`src/rtl/oled_spi_rx.sv`:
```
// Display SPI receiver: rebuilds 8-bit {DnC,data} bytes, valid 2 clocks after 8th SCLK sample, valid/ready out.
// Full output stage drops new bytes and pulses Overrun; define OLED_RX_FIFO_EN for a FIFO_DEPTH-entry output FIFO.
module oled_spi_rx #(
  parameter int FIFO_DEPTH = 4
) (
  input  logic       Clock,
  input  logic       Reset,
  input  logic       SCLK,
  input  logic       nCS,
  input  logic       DnC,
  input  logic       SDIN,
  output logic [7:0] RxData,
  output logic       RxDnC,
  output logic       RxValid,
  input  logic       RxReady,
  output logic       FrameErr,
  output logic       Overrun,
  output logic       Busy
);

  typedef enum logic {IDLE, SHIFT} state_t;

  state_t     state_q, state_d;
  logic       sclk_q, sclk_qq, ncs_q, dnc_q, sdin_q;
  logic       armed_q, armed_d;
  logic [2:0] cnt_q, cnt_d;
  logic [6:0] sr_q, sr_d;
  logic       frame_err_q, frame_err_d;
  logic       overrun_q, overrun_d;
  logic       rise;
  logic       commit;
  logic [8:0] commit_word;

  // Pin samplers track the pins even in reset so armed_q sees the true nCS level on release.
  always_ff @(posedge Clock) begin
    sclk_q  <= SCLK;
    sclk_qq <= sclk_q;
    ncs_q   <= nCS;
    dnc_q   <= DnC;
    sdin_q  <= SDIN;
  end

  assign rise        = sclk_q & ~sclk_qq;
  assign commit_word = {dnc_q, sr_q, sdin_q};

  always_ff @(posedge Clock) begin
    if (Reset) begin
      state_q     <= IDLE;
      cnt_q       <= '0;
      sr_q        <= '0;
      armed_q     <= 1'b0;
      frame_err_q <= 1'b0;
      overrun_q   <= 1'b0;
    end else begin
      state_q     <= state_d;
      cnt_q       <= cnt_d;
      sr_q        <= sr_d;
      armed_q     <= armed_d;
      frame_err_q <= frame_err_d;
      overrun_q   <= overrun_d;
    end
  end

  always_comb begin
    state_d     = state_q;
    cnt_d       = cnt_q;
    sr_d        = sr_q;
    frame_err_d = 1'b0;
    commit      = 1'b0;
    // A frame already under way at reset release is skipped until nCS has been seen high.
    armed_d     = armed_q | ncs_q;
    case (state_q)
      IDLE: begin
        if (!ncs_q && armed_q) begin
          state_d = SHIFT;
          cnt_d   = '0;
        end
      end
      SHIFT: begin
        if (ncs_q) begin
          state_d     = IDLE;
          frame_err_d = (cnt_q != 3'd0);
          cnt_d       = '0;
        end else if (rise) begin
          sr_d   = {sr_q[5:0], sdin_q};
          cnt_d  = cnt_q + 3'd1;
          commit = (cnt_q == 3'd7);
        end
      end
      default: state_d = IDLE;
    endcase
  end

  assign FrameErr = frame_err_q;
  assign Overrun  = overrun_q;
  assign Busy     = (state_q == SHIFT);

`ifdef OLED_RX_FIFO_EN
  localparam int AW = $clog2(FIFO_DEPTH);

  logic [8:0]  mem_q [FIFO_DEPTH];
  logic [AW:0] wr_q, rd_q;
  logic        empty, full, push, pop;

  assign empty     = (wr_q == rd_q);
  assign full      = (wr_q[AW] != rd_q[AW]) && (wr_q[AW-1:0] == rd_q[AW-1:0]);
  assign pop       = ~empty & RxReady;
  assign push      = commit & (~full | pop);
  assign overrun_d = commit & full & ~pop;

  always_ff @(posedge Clock) begin
    if (Reset) begin
      wr_q <= '0;
      rd_q <= '0;
      for (int i = 0; i < FIFO_DEPTH; i++) mem_q[i] <= '0;
    end else begin
      if (push) begin
        mem_q[wr_q[AW-1:0]] <= commit_word;
        wr_q                <= wr_q + 1'b1;
      end
      if (pop) rd_q <= rd_q + 1'b1;
    end
  end

  assign {RxDnC, RxData} = mem_q[rd_q[AW-1:0]];
  assign RxValid         = ~empty;
`else
  logic [8:0] hold_q;
  logic       vld_q;

  assign overrun_d = commit & vld_q & ~RxReady;

  always_ff @(posedge Clock) begin
    if (Reset) begin
      hold_q <= '0;
      vld_q  <= 1'b0;
    end else if (commit && (!vld_q || RxReady)) begin
      hold_q <= commit_word;
      vld_q  <= 1'b1;
    end else if (vld_q && RxReady) begin
      vld_q <= 1'b0;
    end
  end

  assign {RxDnC, RxData} = hold_q;
  assign RxValid         = vld_q;
`endif

endmodule

```
`config.mk`:
```
export PLATFORM = asap7
export DESIGN_NAME = oled_spi_rx
export DESIGN_NICKNAME = d
export VERILOG_FILES = /design/src/rtl/oled_spi_rx.sv
export SDC_FILE = /design/constraint.sdc
export NUM_CORES = 1
export LEC_CHECK = 0
export BUFFER_PORTS_ARGS = -buffer_cell BUFx4_ASAP7_75t_R
export CORE_MARGIN = 1
export CORE_UTILIZATION = 30
export CORNER = TC
export DETAILED_ROUTE_END_ITERATION = 10
export PLACE_DENSITY = 0.59
export SYNTH_ARGS = -nofsm -noshare
export SYNTH_HDL_FRONTEND = slang
export SYNTH_SLANG_ARGS = --single-unit
```
`constraint.sdc`:
```
# times in ps, capacitances in fF
create_clock -name Clock -period 230 [get_ports Clock]
set_clock_uncertainty 5 [all_clocks]
set_input_delay 57.5 -clock Clock [delete_from_list [all_inputs] [get_ports Clock]]
set_output_delay 57.5 -clock Clock [all_outputs]
set_load 10 [all_outputs]
```
[Yosys cells after proc, flatten, opt, wreduce, memory -nomap -nowiden]
Index checks and enable logic that the tools add are counted.
Word-level totals
  register bits after elaboration: 29
  output and inout bits: 13
Operators by class
  add/sub/neg operators: 1
  equal/unequal tests: 3
  multiplexer cells: 12
  bitwise logic cells: 8
  reduce and logical (&&, ||, !) cells: 11
Operator list (number)
  3-bit two-way mux: 3
  1-bit two-way mux: 7
  3-bit case mux with 2 select lines: 1
  1-bit NOT: 4
  3-bit by 1-bit adder with 3-bit output (second input constant): 1
  1-bit AND: 3
  3-bit == test (second input constant): 1
  1-bit logical AND: 3
  3-bit by 1-bit inequality test with 1-bit output (second input constant): 1
  3-bit AND reduction: 1
  3-bit nonzero test: 1
  3-bit OR reduction: 1
  1-bit logical NOT: 2
  2-bit inequality test (second input constant): 1
  1-bit case mux with 2 select lines: 1
  2-bit AND reduction: 1
  2-bit nonzero test: 1
  1-bit logical OR: 1
  1-bit OR: 1

[Depth between registers and ports, before layout]
Gate-level depths: netlist (run 1).
  depth after elaboration: 7
  depth in mapped cells: 6
  gate-level depth less buffers: 4

[Least setup slack after synthesis (run 1)]
OpenSTA, ideal clock, no wires.
  path type: reg2reg
  start point: reg cnt_q[1]
  end point: reg hold_q[1]
  setup time: 20.5 ps
  arrival time: 228.3 ps
  required time: 204.5 ps
  path slack: -23.8 ps
  cell stages (with the launch flop): 7
  buffers on the path: 2
  period minus slack after synthesis: 253.8 ps
  cells stage by stage: DFFHQNx1 -> BUFx6f -> OR3x1 -> OR5x1 -> BUFx6f -> OA21x2 -> AOI211x1
Between the ends
  word-level cells in the longest chain between the ends: 5
RTL lines
  start: declaration: RTL line 26  | logic [2:0] cnt_q, cnt_d;
  start signal: assignment: RTL line 56  | cnt_q <= cnt_d;
  3-bit == test: RTL line 87  | commit = (cnt_q == 3'd7);
  1-bit two-way mux: RTL line 84  | end else if (rise) begin
  1-bit two-way mux: RTL line 80  | if (ncs_q) begin
  1-bit two-way mux: RTL line 72  | case (state_q)
  1-bit logical AND: RTL line 137  | end else if (commit && (!vld_q || RxReady)) begin
  end signal: assignment: RTL line 138  | hold_q <= commit_word;
  end: declaration: RTL line 128  | logic [8:0] hold_q;
No other way between the ends.
A chain may end at the register's enable or synchronous reset.

[Worst setup path in the final report (run 1)]
  start point: reg cnt_q[0]
  end point: reg hold_q[7]
Same word-level chain as after synthesis.

==> results of run 1 <==
cells by family after synthesis:
group / count (synthesis) / synth area share, %
AOI/OAI and AO/OA: 35 / 28.2
buffers and inverters: 30 / 10.2
DFF: 29 / 48.6
and+or+nand+nor: 23 / 13.0
critical path, cell delays in order, from the launching register on:
cell and delay [ps]:
DFFHQNx1 57, OR3x1 36, OR5x1 43, BUFx6f 27, OA21x2 27, AOI211x1 14
through the flow:
stage | worst slack (ps) | std cells | hold slack [ps] | utilization, % | TNS [ps]
floorplan | -15.1 | 117 | 41.9 | - | -208
global placement | 7.49 | 192 | 49.3 | 38.2 | 0
detailed placement | 5.85 | 192 | 49.6 | 38.2 | 0
CTS | 1.71 | 201 | 8.50 | 39.6 | 0
global route | -2.85 | 202 | 5.61 | 39.8 | -9.65
finish | 5.18 | 202 | 10.0 | 39.8 | 0
power groups by stage:
stage	Clock, uW	Combinational (uW)	Sequential (uW)
2_1_floorplan	0	8.35	158
6_report	81.4	14.0	152
3_3_place_gp	0	13.4	158
3_5_place_dp	0	13.5	158
4_1_cts	83.0	14.0	152
5_1_grt	87.4	14.5	152
repair_timing:
item                       CTS  global route
gates resized for setup      1             2
hold endpoints to repair     0             0
setup buffers                1             1
cloned                       1             0
setup endpoints to repair    3            10
registers in the layout, indices dropped and copies added (netlist names):
name / cells
armed_q: 1
sclk_qq: 1
Busy: 1
sclk_q: 1
dnc_q: 1
sr_q: 7
RxValid: 1
cnt_q: 3
Overrun: 1
ncs_q: 1
FrameErr: 1
sdin_q: 1
hold_q: 9
cell usage after synthesis:
cell | n | area [um^2]
AOI211x1 | 17 | 2.97
BUFx6f | 3 | 0.437
BUFx3 | 1 | 0.0875
AOI21x1 | 2 | 0.233
OR3x1 | 3 | 0.262
AND4x1 | 1 | 0.102
NOR2x1 | 3 | 0.262
DFFHQNx1 | 29 | 8.46
AND2x2 | 7 | 0.612
OA21x2 | 11 | 1.12
AND3x1 | 1 | 0.0875
OR5x2 | 1 | 0.131
BUFx2 | 4 | 0.292
INVx1 | 22 | 0.962
OR5x1 | 2 | 0.233
OAI21x1 | 3 | 0.350
NOR2x2 | 1 | 0.146
AO221x1 | 1 | 0.146
OR4x2 | 1 | 0.117
OR4x1 | 3 | 0.306
AO21x1 | 1 | 0.0875
area by class of cell:
class                      instances  area share, %
clock buffer                       7           2.52
inverter                          22           4.52
multi-input combinational         59           33.3
sequential                        29           38.5
tap                               54           7.17
timing repair buffer              31           13.9
layer usage:
metal	wire [um]	part of all wire, %
M7	0	0
M6	0	0
M5	12	4.6
M4	18	6.9
M3	122	47
M2	108	41
path summary, 6_finish.rpt:
path	cells past startpoint	from	slack, ps	endpoint
worst max-delay path	5	cnt_q[0]	5	hold_q[7]
worst max register to register	5	cnt_q[0]	5	hold_q[7]
worst min register to register	1	dnc_q	45	hold_q[8]
worst min-delay path	1	SDIN	10	sdin_q
==> metrics.md, run 1 <==
| Metric | Value |
|---|---|
| Status | `finished clean` |
| DRC | `0` |
| Max FO, Critical Path | `12` |
| Final max-slew violation count | `0` |
| Hold Crit Class | `input port to flip-flop` |
| Sink Count | `29` |
| Synth Cell Area | `17.4 um^2` |
| Clock slew at reported path FFs | `27 ps` |
| Critical Path AT | `254 ps` |
| VDD IR max | `2.47 mV` |
| RSZ-0062 raised after global routing | `true` |
| Vias | `1062` |
| Distinct cell type count after synthesis | `21` |
| Post-Synthesis Cells | `117` |
| Static leakage | `0.0210 uW` |
| CP endpoint kind | `flip-flop` |
| Sw power | `56.9 uW` |
| Post-CTS Hold Buffers | `0` |
| Diodes inserted | `0` |
| Clock Power Share | `32.9%` |
| Pint | `190 uW` |
| TritonCTS clock tree | `built` |
| First-pass GRT wire length | `435 um` |
| Fillcell total | `282` |
| Total Routing Usage GR | `3.79%` |
| Synth Area per Inst | `0.149 um^2` |
| Sequential share of power | `61.4%` |
| Grt total ovfl | `0` |
| Die Wd | `9.62 um` |
| Largest net degree at the start of global routing | `13` |
| Ratio of final minimum period to clock period | `97.7%` |
| Multi-input gate area | `7.32 um^2` |
| Yosys warning count | `1` |
| CTS buffer count | `5` |
| Crit path launch type | `flip-flop` |
| Share of layout cells above drive strength 1 | `41.9%` |
| Vias in the first global route | `1036` |
| CTS max path bufs | `2` |
| Placer Congestion | `0.511` |
| GR Util M4 | `1.92%` |
| 1st-iter DRT viols | `14` |
| Worst slew pin tran | `53.8 ps` |
| Achievable Freq | `4450 MHz` |
| GRT M2 Usage | `7.59%` |
| Register area | `8.46 um^2` |
| Worst Setup Path Type | `flip-flop to flip-flop` |
| Register area share after synthesis | `48.6%` |
| Post-layout total power | `247 uW` |
| Final Hold Vio Count | `0` |
| Placed inst area | `21.1 um^2` |
| Most frequent cells in the layout | `29 x DFFHQNx1, 20 x INVx1, 18 x BUFx4` |
| HPWL Detailed | `197 um` |
| Vias per inst | `5.26` |
| M3 Use GR | `7.16%` |
| Num rows | `27` |
| Finish-stage setup viols | `0` |
| Die Area | `92.5 um^2` |
| # nets final | `155` |
| Slew Limit Headroom | `83.2%` |
| H-tree depth | `2` |
| Port Buf Inserts | `19` |
| Net Count, Synth | `124` |
| Root Driver | `BUFx2` |
| Die H | `9.62 um` |
| DR pass1 iterations | `2` |
| Max Cap Violations | `0` |
| Most common cell after layout, fill and taps aside | `DFFHQNx1` |
| Core region area | `55.1 um^2` |
| P&R area growth vs syn | `26.1%` |
| WP data required | `259 ps` |
| Worst-Skew Late Latency | `48 ps` |
| Starting Density | `31.6%` |
| Ports | `20` |
| Final instance area | `22.0 um^2` |
| Tmin final | `225 ps` |
| Final ANT Viol Nets | `0` |
| Logic pwr share | `5.6%` |
| Sw frac | `23.0%` |
| Routed WL | `261 um` |
| Pwr/cell area | `11200 mW/mm^2` |
| Avg WL per Cell | `1.29 um` |
| Top Usage Layer GRT | `M2` |
| Synthesized flop and latch total | `29` |
Note: power is estimated with default switching activity, not from simulation.
==> inputs of run 2 (changes only) <==
- CORE_UTILIZATION: 30 -> 36
- GPL_TIMING_DRIVEN: default -> 0
- PLACE_DENSITY: 0.59 -> 0.66
==> metrics.md, run 2 (same netlist as run 1, synthesis figures left out) <==
| Metric | Value |
|---|---|
| Status | `finished, violations left` |
| Failing checks | `setup timing` |
| Max Cap Violations | `0` |
| CTS max path bufs | `2` |
| Worst setup margin | `-15.7 ps` |
| Critical Path AT | `275 ps` |
| Placed inst area | `20.7 um^2` |
| M3 wire len | `124 um` |
| Placer Congestion | `0.501` |
| CP endpoint kind | `flip-flop` |
| CTS buffer count | `5` |
| Die Area | `80.2 um^2` |
| Finish-stage setup viols | `9` |
| H-tree depth | `2` |
| Setup TNS | `-131 ps` |
| DRC | `0` |
| Grt total ovfl | `0` |
| Clock slew at reported path FFs | `26 ps` |
| Critical path's largest stage delay | `56 ps` |
| Share of layout cells above drive strength 1 | `41.1%` |
| Worst slew pin tran | `58.4 ps` |
| Port Buf Inserts | `18` |
| Hold Crit Start | `nCS` |
| Worst-Skew Late Latency | `49 ps` |
| Pwr/cell area | `11300 mW/mm^2` |
| CP max stage cell | `DFFHQNx1` |
| Worst hold path endpoint | `ncs_q` |
| Max FO, Critical Path | `10` |
| Routed WL | `263 um` |
| Core region area | `46.7 um^2` |
| CP Cell Sequence | `BUFx6f -> OR3x1 -> OR5x1 -> BUFx6f -> OA21x2 -> AOI211x1` |
| DR pass1 iterations | `2` |
| Final ANT Viol Nets | `0` |
| Die Wd | `8.95 um` |
| Most frequent cells in the layout | `29 x DFFHQNx1, 20 x INVx1, 17 x AOI211x1, 17 x BUFx4, 11 x OA21x2` |
| Largest net degree at the start of global routing | `11` |
| Worst r2r dst | `hold_q[3]` |
| Static leakage | `0.0210 uW` |
| Final max-slew violation count | `0` |
| Hold Crit Class | `input port to flip-flop` |
| HPWL Detailed | `198 um` |
| Vias per inst | `5.40` |
| Final Hold Vio Count | `0` |
| Avg WL per Cell | `1.34 um` |
| Top flop regs | `hold_q x9, sr_q x7, cnt_q x3` |
| Final instance area | `21.8 um^2` |
| Worst Setup Path Type | `flip-flop to flip-flop` |
| Setup WS pre-CTS | `-23.7 ps` |
| Max reg flops | `9` |
| Vias in the first global route | `1063` |
| Total Routing Usage GR | `4.75%` |
| Root Driver | `BUFx2` |
| # nets final | `153` |
| CP dominant cell by count | `BUFx6f` |
| Post-layout total power | `246 uW` |
| FF-to-FF setup slack | `-16 ps` |
| Worst r2r src | `cnt_q[1]` |
| VDD IR max | `1.99 mV` |
| Tmin final | `246 ps` |
| Sink Count | `29` |
| Num rows | `25` |
| WP data required | `259 ps` |
| P&R area growth vs syn | `25.0%` |
| Reg2reg path depth | `6` |
| Die H | `8.95 um` |
| Post-CTS Hold Buffers | `0` |
| Post-layout util | `46.6%` |
| Routed wl M4 | `21 um` |
| TritonCTS clock tree | `built` |
| Hold depth | `1` |
| Starting Density | `37.3%` |
| Crit path launch type | `flip-flop` |
| RSZ-0062 raised after global routing | `true` |
| Ratio of final minimum period to clock period | `107%` |
| Ports | `20` |
| First-pass GRT wire length | `448 um` |
| WL M2 | `102 um` |
| Most common cell after layout, fill and taps aside | `DFFHQNx1` |
| 1st-iter DRT viols | `75` |
| Diodes inserted | `0` |
| Slew Limit Headroom | `81.8%` |
| Vias | `1059` |
| Achievable Freq | `4070 MHz` |
| Largest reg by FF count | `hold_q` |
-- run 2: cell count changes in the layout (fill, tap and decap cells not counted) --
cell / before / now
BUFx6f: 1 / 4
BUFx4: 18 / 17
BUFx3: 11 / 5
BUFx4f: 2 / 1
BUFx2: 6 / 9
-- run 2: power by group --
part / switching, uW / total, uW / internal [uW]
registers: 2.06 / 152 / 150
logic: 7.80 / 13.5 / 5.69
clock network: 46.2 / 80.3 / 34.2
total: 56.0 / 246 / 190
-- run 2: layout make-up --
cell class	instances	area (um^2)
multi-input cells	59	7.32
repair buffers	21	2.14
inverters	22	0.991
flip-flops and latches	29	8.46
clock buffers	7	0.554
well taps	50	1.46
fillers	225	24.9
plain buffers	8	0.831
-- run 2: how the worst max path moves through the flow --
stage / startpoint / end / slack, ps / cells after the start
after floorplan: cnt_q[1] / hold_q[1] / -15 / 6
final: cnt_q[1] / hold_q[3] / -16 / 6
after global placement: cnt_q[1] / hold_q[5] / -22 / 6
after detailed placement: cnt_q[0] / hold_q[3] / -24 / 6
after global routing: cnt_q[1] / hold_q[3] / -24 / 6
after CTS: cnt_q[1] / hold_q[0] / -19 / 6
-- run 2: through the flow --
step,std cells,hold WS [ps]
6_report,196,9.34
5_1_grt,196,3.23
4_1_cts,196,6.86
3_5_place_dp,185,49.5
3_3_place_gp,185,49.6
2_1_floorplan,117,41.9
-- run 2: critical path: cells and delay by family, from the launching register on --
family                 cells  cell delay [ps]
AOI/OAI and AO/OA          2               40
buffers and inverters      2               50
and+or+nand+nor            2               79
DFF                        1               56
-- run 2: metal layers --
| metal | GRT usage [%] | part of all wire (%) | vias up |
|---|---|---|---|
| M3 | 8.68 | 47 | 42 |
| M6 | 0 | 0 | 0 |
| M5 | 3.30 | 5.3 | 0 |
| M7 | 0 | 0 | - |
| M1 | - | - | 455 |
| M2 | 8.90 | 39 | 549 |
| M4 | 2.68 | 8.0 | 13 |
-- run 2: what timing repair did --
action	in CTS	in global routing
setup buffers	3	0
pin swaps	1	1
gates cloned	1	0
resized for setup	3	2
endpoints found under the setup margin	14	13
==> inputs of run 3 (changes only) <==
- CELL_PAD_IN_SITES_DETAIL_PLACEMENT: default -> 0
- CELL_PAD_IN_SITES_GLOBAL_PLACEMENT: default -> 1
- CTS_CLUSTER_SIZE: default -> 24
- PLACE_DENSITY: 0.66 -> 0.77
==> metrics.md, run 3 (same netlist as run 1, synthesis figures left out) <==
| Metric | Value |
|---|---|
| Placed inst area | `20.7 um^2` |
| Max FO, Critical Path | `10` |
| Sink Count | `29` |
| WL M2 | `117 um` |
| Routed WL | `287 um` |
| Diodes inserted | `0` |
| Worst Setup Path Type | `flip-flop to flip-flop` |
| Worst slew pin tran | `58.8 ps` |
| Final ANT Viol Nets | `0` |
| CP Cell Sequence | `BUFx6f -> OR3x1 -> OR5x1 -> BUFx6f -> OA21x2 -> AOI211x1` |
| Finish-stage setup viols | `9` |
| Most frequent cells in the layout | `29 x DFFHQNx1, 20 x INVx1, 17 x AOI211x1, 17 x BUFx4` |
| Crit path launch type | `flip-flop` |
| CP endpoint kind | `flip-flop` |
| Port Buf Inserts | `18` |
| Failing checks | `setup timing` |
| P&R area growth vs syn | `26.3%` |
| Largest reg by FF count | `hold_q` |
| Ports | `20` |
| Max Cap Violations | `0` |
| DR pass1 iterations | `2` |
| 1st-iter DRT viols | `22` |
| Critical Path AT | `277 ps` |
| Setup WS pre-CTS | `-23.3 ps` |
| DRC | `0` |
| Slew Limit Headroom | `81.6%` |
| Avg WL per Cell | `1.44 um` |
| CP dominant cell by count | `BUFx6f` |
| Critical path's largest stage delay | `56 ps` |
| Vias in the first global route | `1081` |
| # nets final | `155` |
| Vias | `1097` |
| Final Hold Vio Count | `0` |
| Worst setup margin | `-17.8 ps` |
| Final instance area | `22.0 um^2` |
| Post-CTS Hold Buffers | `0` |
| CTS max path bufs | `2` |
| Max reg flops | `9` |
| Achievable Freq | `4040 MHz` |
| Ratio of final minimum period to clock period | `108%` |
| Die Area | `80.2 um^2` |
| Share of layout cells above drive strength 1 | `42.3%` |
| Pwr/cell area | `11300 mW/mm^2` |
| WP data required | `259 ps` |
| Worst-Skew Late Latency | `49 ps` |
| Hold Crit Class | `input port to flip-flop` |
| RSZ-0062 raised after global routing | `true` |
| Tmin final | `248 ps` |
| VDD IR max | `2.86 mV` |
| Num rows | `25` |
| HPWL Detailed | `213 um` |
| Core region area | `46.7 um^2` |
| Total Routing Usage GR | `4.91%` |
| Largest net degree at the start of global routing | `11` |
| Routed wl M4 | `19 um` |
| Placer Congestion | `0.489` |
| Die H | `8.95 um` |
| CTS buffer count | `5` |
| Most common cell after layout, fill and taps aside | `DFFHQNx1` |
| First-pass GRT wire length | `477 um` |
| Vias per inst | `5.51` |
| H-tree depth | `2` |
| Status | `finished, violations left` |
| Clock slew at reported path FFs | `27 ps` |
| Final max-slew violation count | `0` |
| TritonCTS clock tree | `built` |
| Post-layout total power | `248 uW` |
| Static leakage | `0.0214 uW` |
| M3 wire len | `140 um` |
| Die Wd | `8.95 um` |
| Worst hold margin | `9.45 ps` |
| Grt total ovfl | `0` |
| Starting Density | `37.3%` |
| Fillcell total | `237` |
| CP max stage cell | `DFFHQNx1` |
| Top flop regs | `hold_q x9, sr_q x7, cnt_q x3` |
| Root Driver | `BUFx2` |
==> run 3: cell count changes in the layout (fill, tap and decap cells not counted) <==
| cell | before | now |
|---|---|---|
| BUFx2 | 9 | 11 |
| BUFx3 | 5 | 6 |
==> run 3: timing repair <==
action	4_1_cts	5_1_grt
pin swaps	1	1
setup buffers	3	2
hold endpoints to repair	0	0
cloned	1	0
endpoints found under the setup margin	14	13
gates resized for setup	2	4
==> run 3: worst paths after layout <==
check | startpoint | end | slack (ps) | depth (start not counted)
max reg2reg | cnt_q[0] | hold_q[0] | -18 | 6
max | cnt_q[0] | hold_q[0] | -18 | 6
min reg2reg | dnc_q | hold_q[8] | 49 | 1
min | DnC | dnc_q | 9 | 1
==> run 3: routing by layer <==
metal	global-route usage [%]	share of wire, %
M2	10.1	41
M3	9.20	49
M4	2.78	6.6
M5	2.09	3.5
M6	0	0
M7	0	0
==> run 3: final cells by class <==
| cell class | count | area, um^2 | share of cell area [%] |
|---|---|---|---|
| Multi-Input combinational cell | 59 | 7.32 | 33.3 |
| Timing Repair Buffer | 23 | 2.32 | 10.5 |
| Buffer | 8 | 0.860 | 3.91 |
| Sequential cell | 29 | 8.46 | 38.5 |
| Tap cell | 50 | 1.46 | 6.63 |
| Clock buffer | 8 | 0.583 | 2.65 |
| Inverter | 22 | 0.991 | 4.51 |
==> run 3: per-stage QoR <==
stage          setup TNS, ps  instances  utilization [%]
2_1_floorplan           -208        117                -
5_1_grt                 -208        199             47.1
6_report                -148        199             47.1
3_3_place_gp            -205        185             44.4
4_1_cts                 -171        197             46.6
3_5_place_dp            -222        185             44.4
==> run 3: worst max-delay path, delay by kind of cell, from the launching register on <==
kind                   cells  cell delay (ps)
AOI/OAI and AO/OA          2               40
DFF                        1               56
and+or+nand+nor            2               79
buffers and inverters      2               50
==> run 3: power breakdown <==
group / total, uW / leakage (uW) / switching, uW / internal [uW]
Sequential: 152 / 0.00641 / 2.02 / 150
Clock: 81.9 / 0.000546 / 47.2 / 34.7
Combinational: 14.4 / 0.0145 / 8.11 / 6.24
Total: 248 / 0.0214 / 57.3 / 191
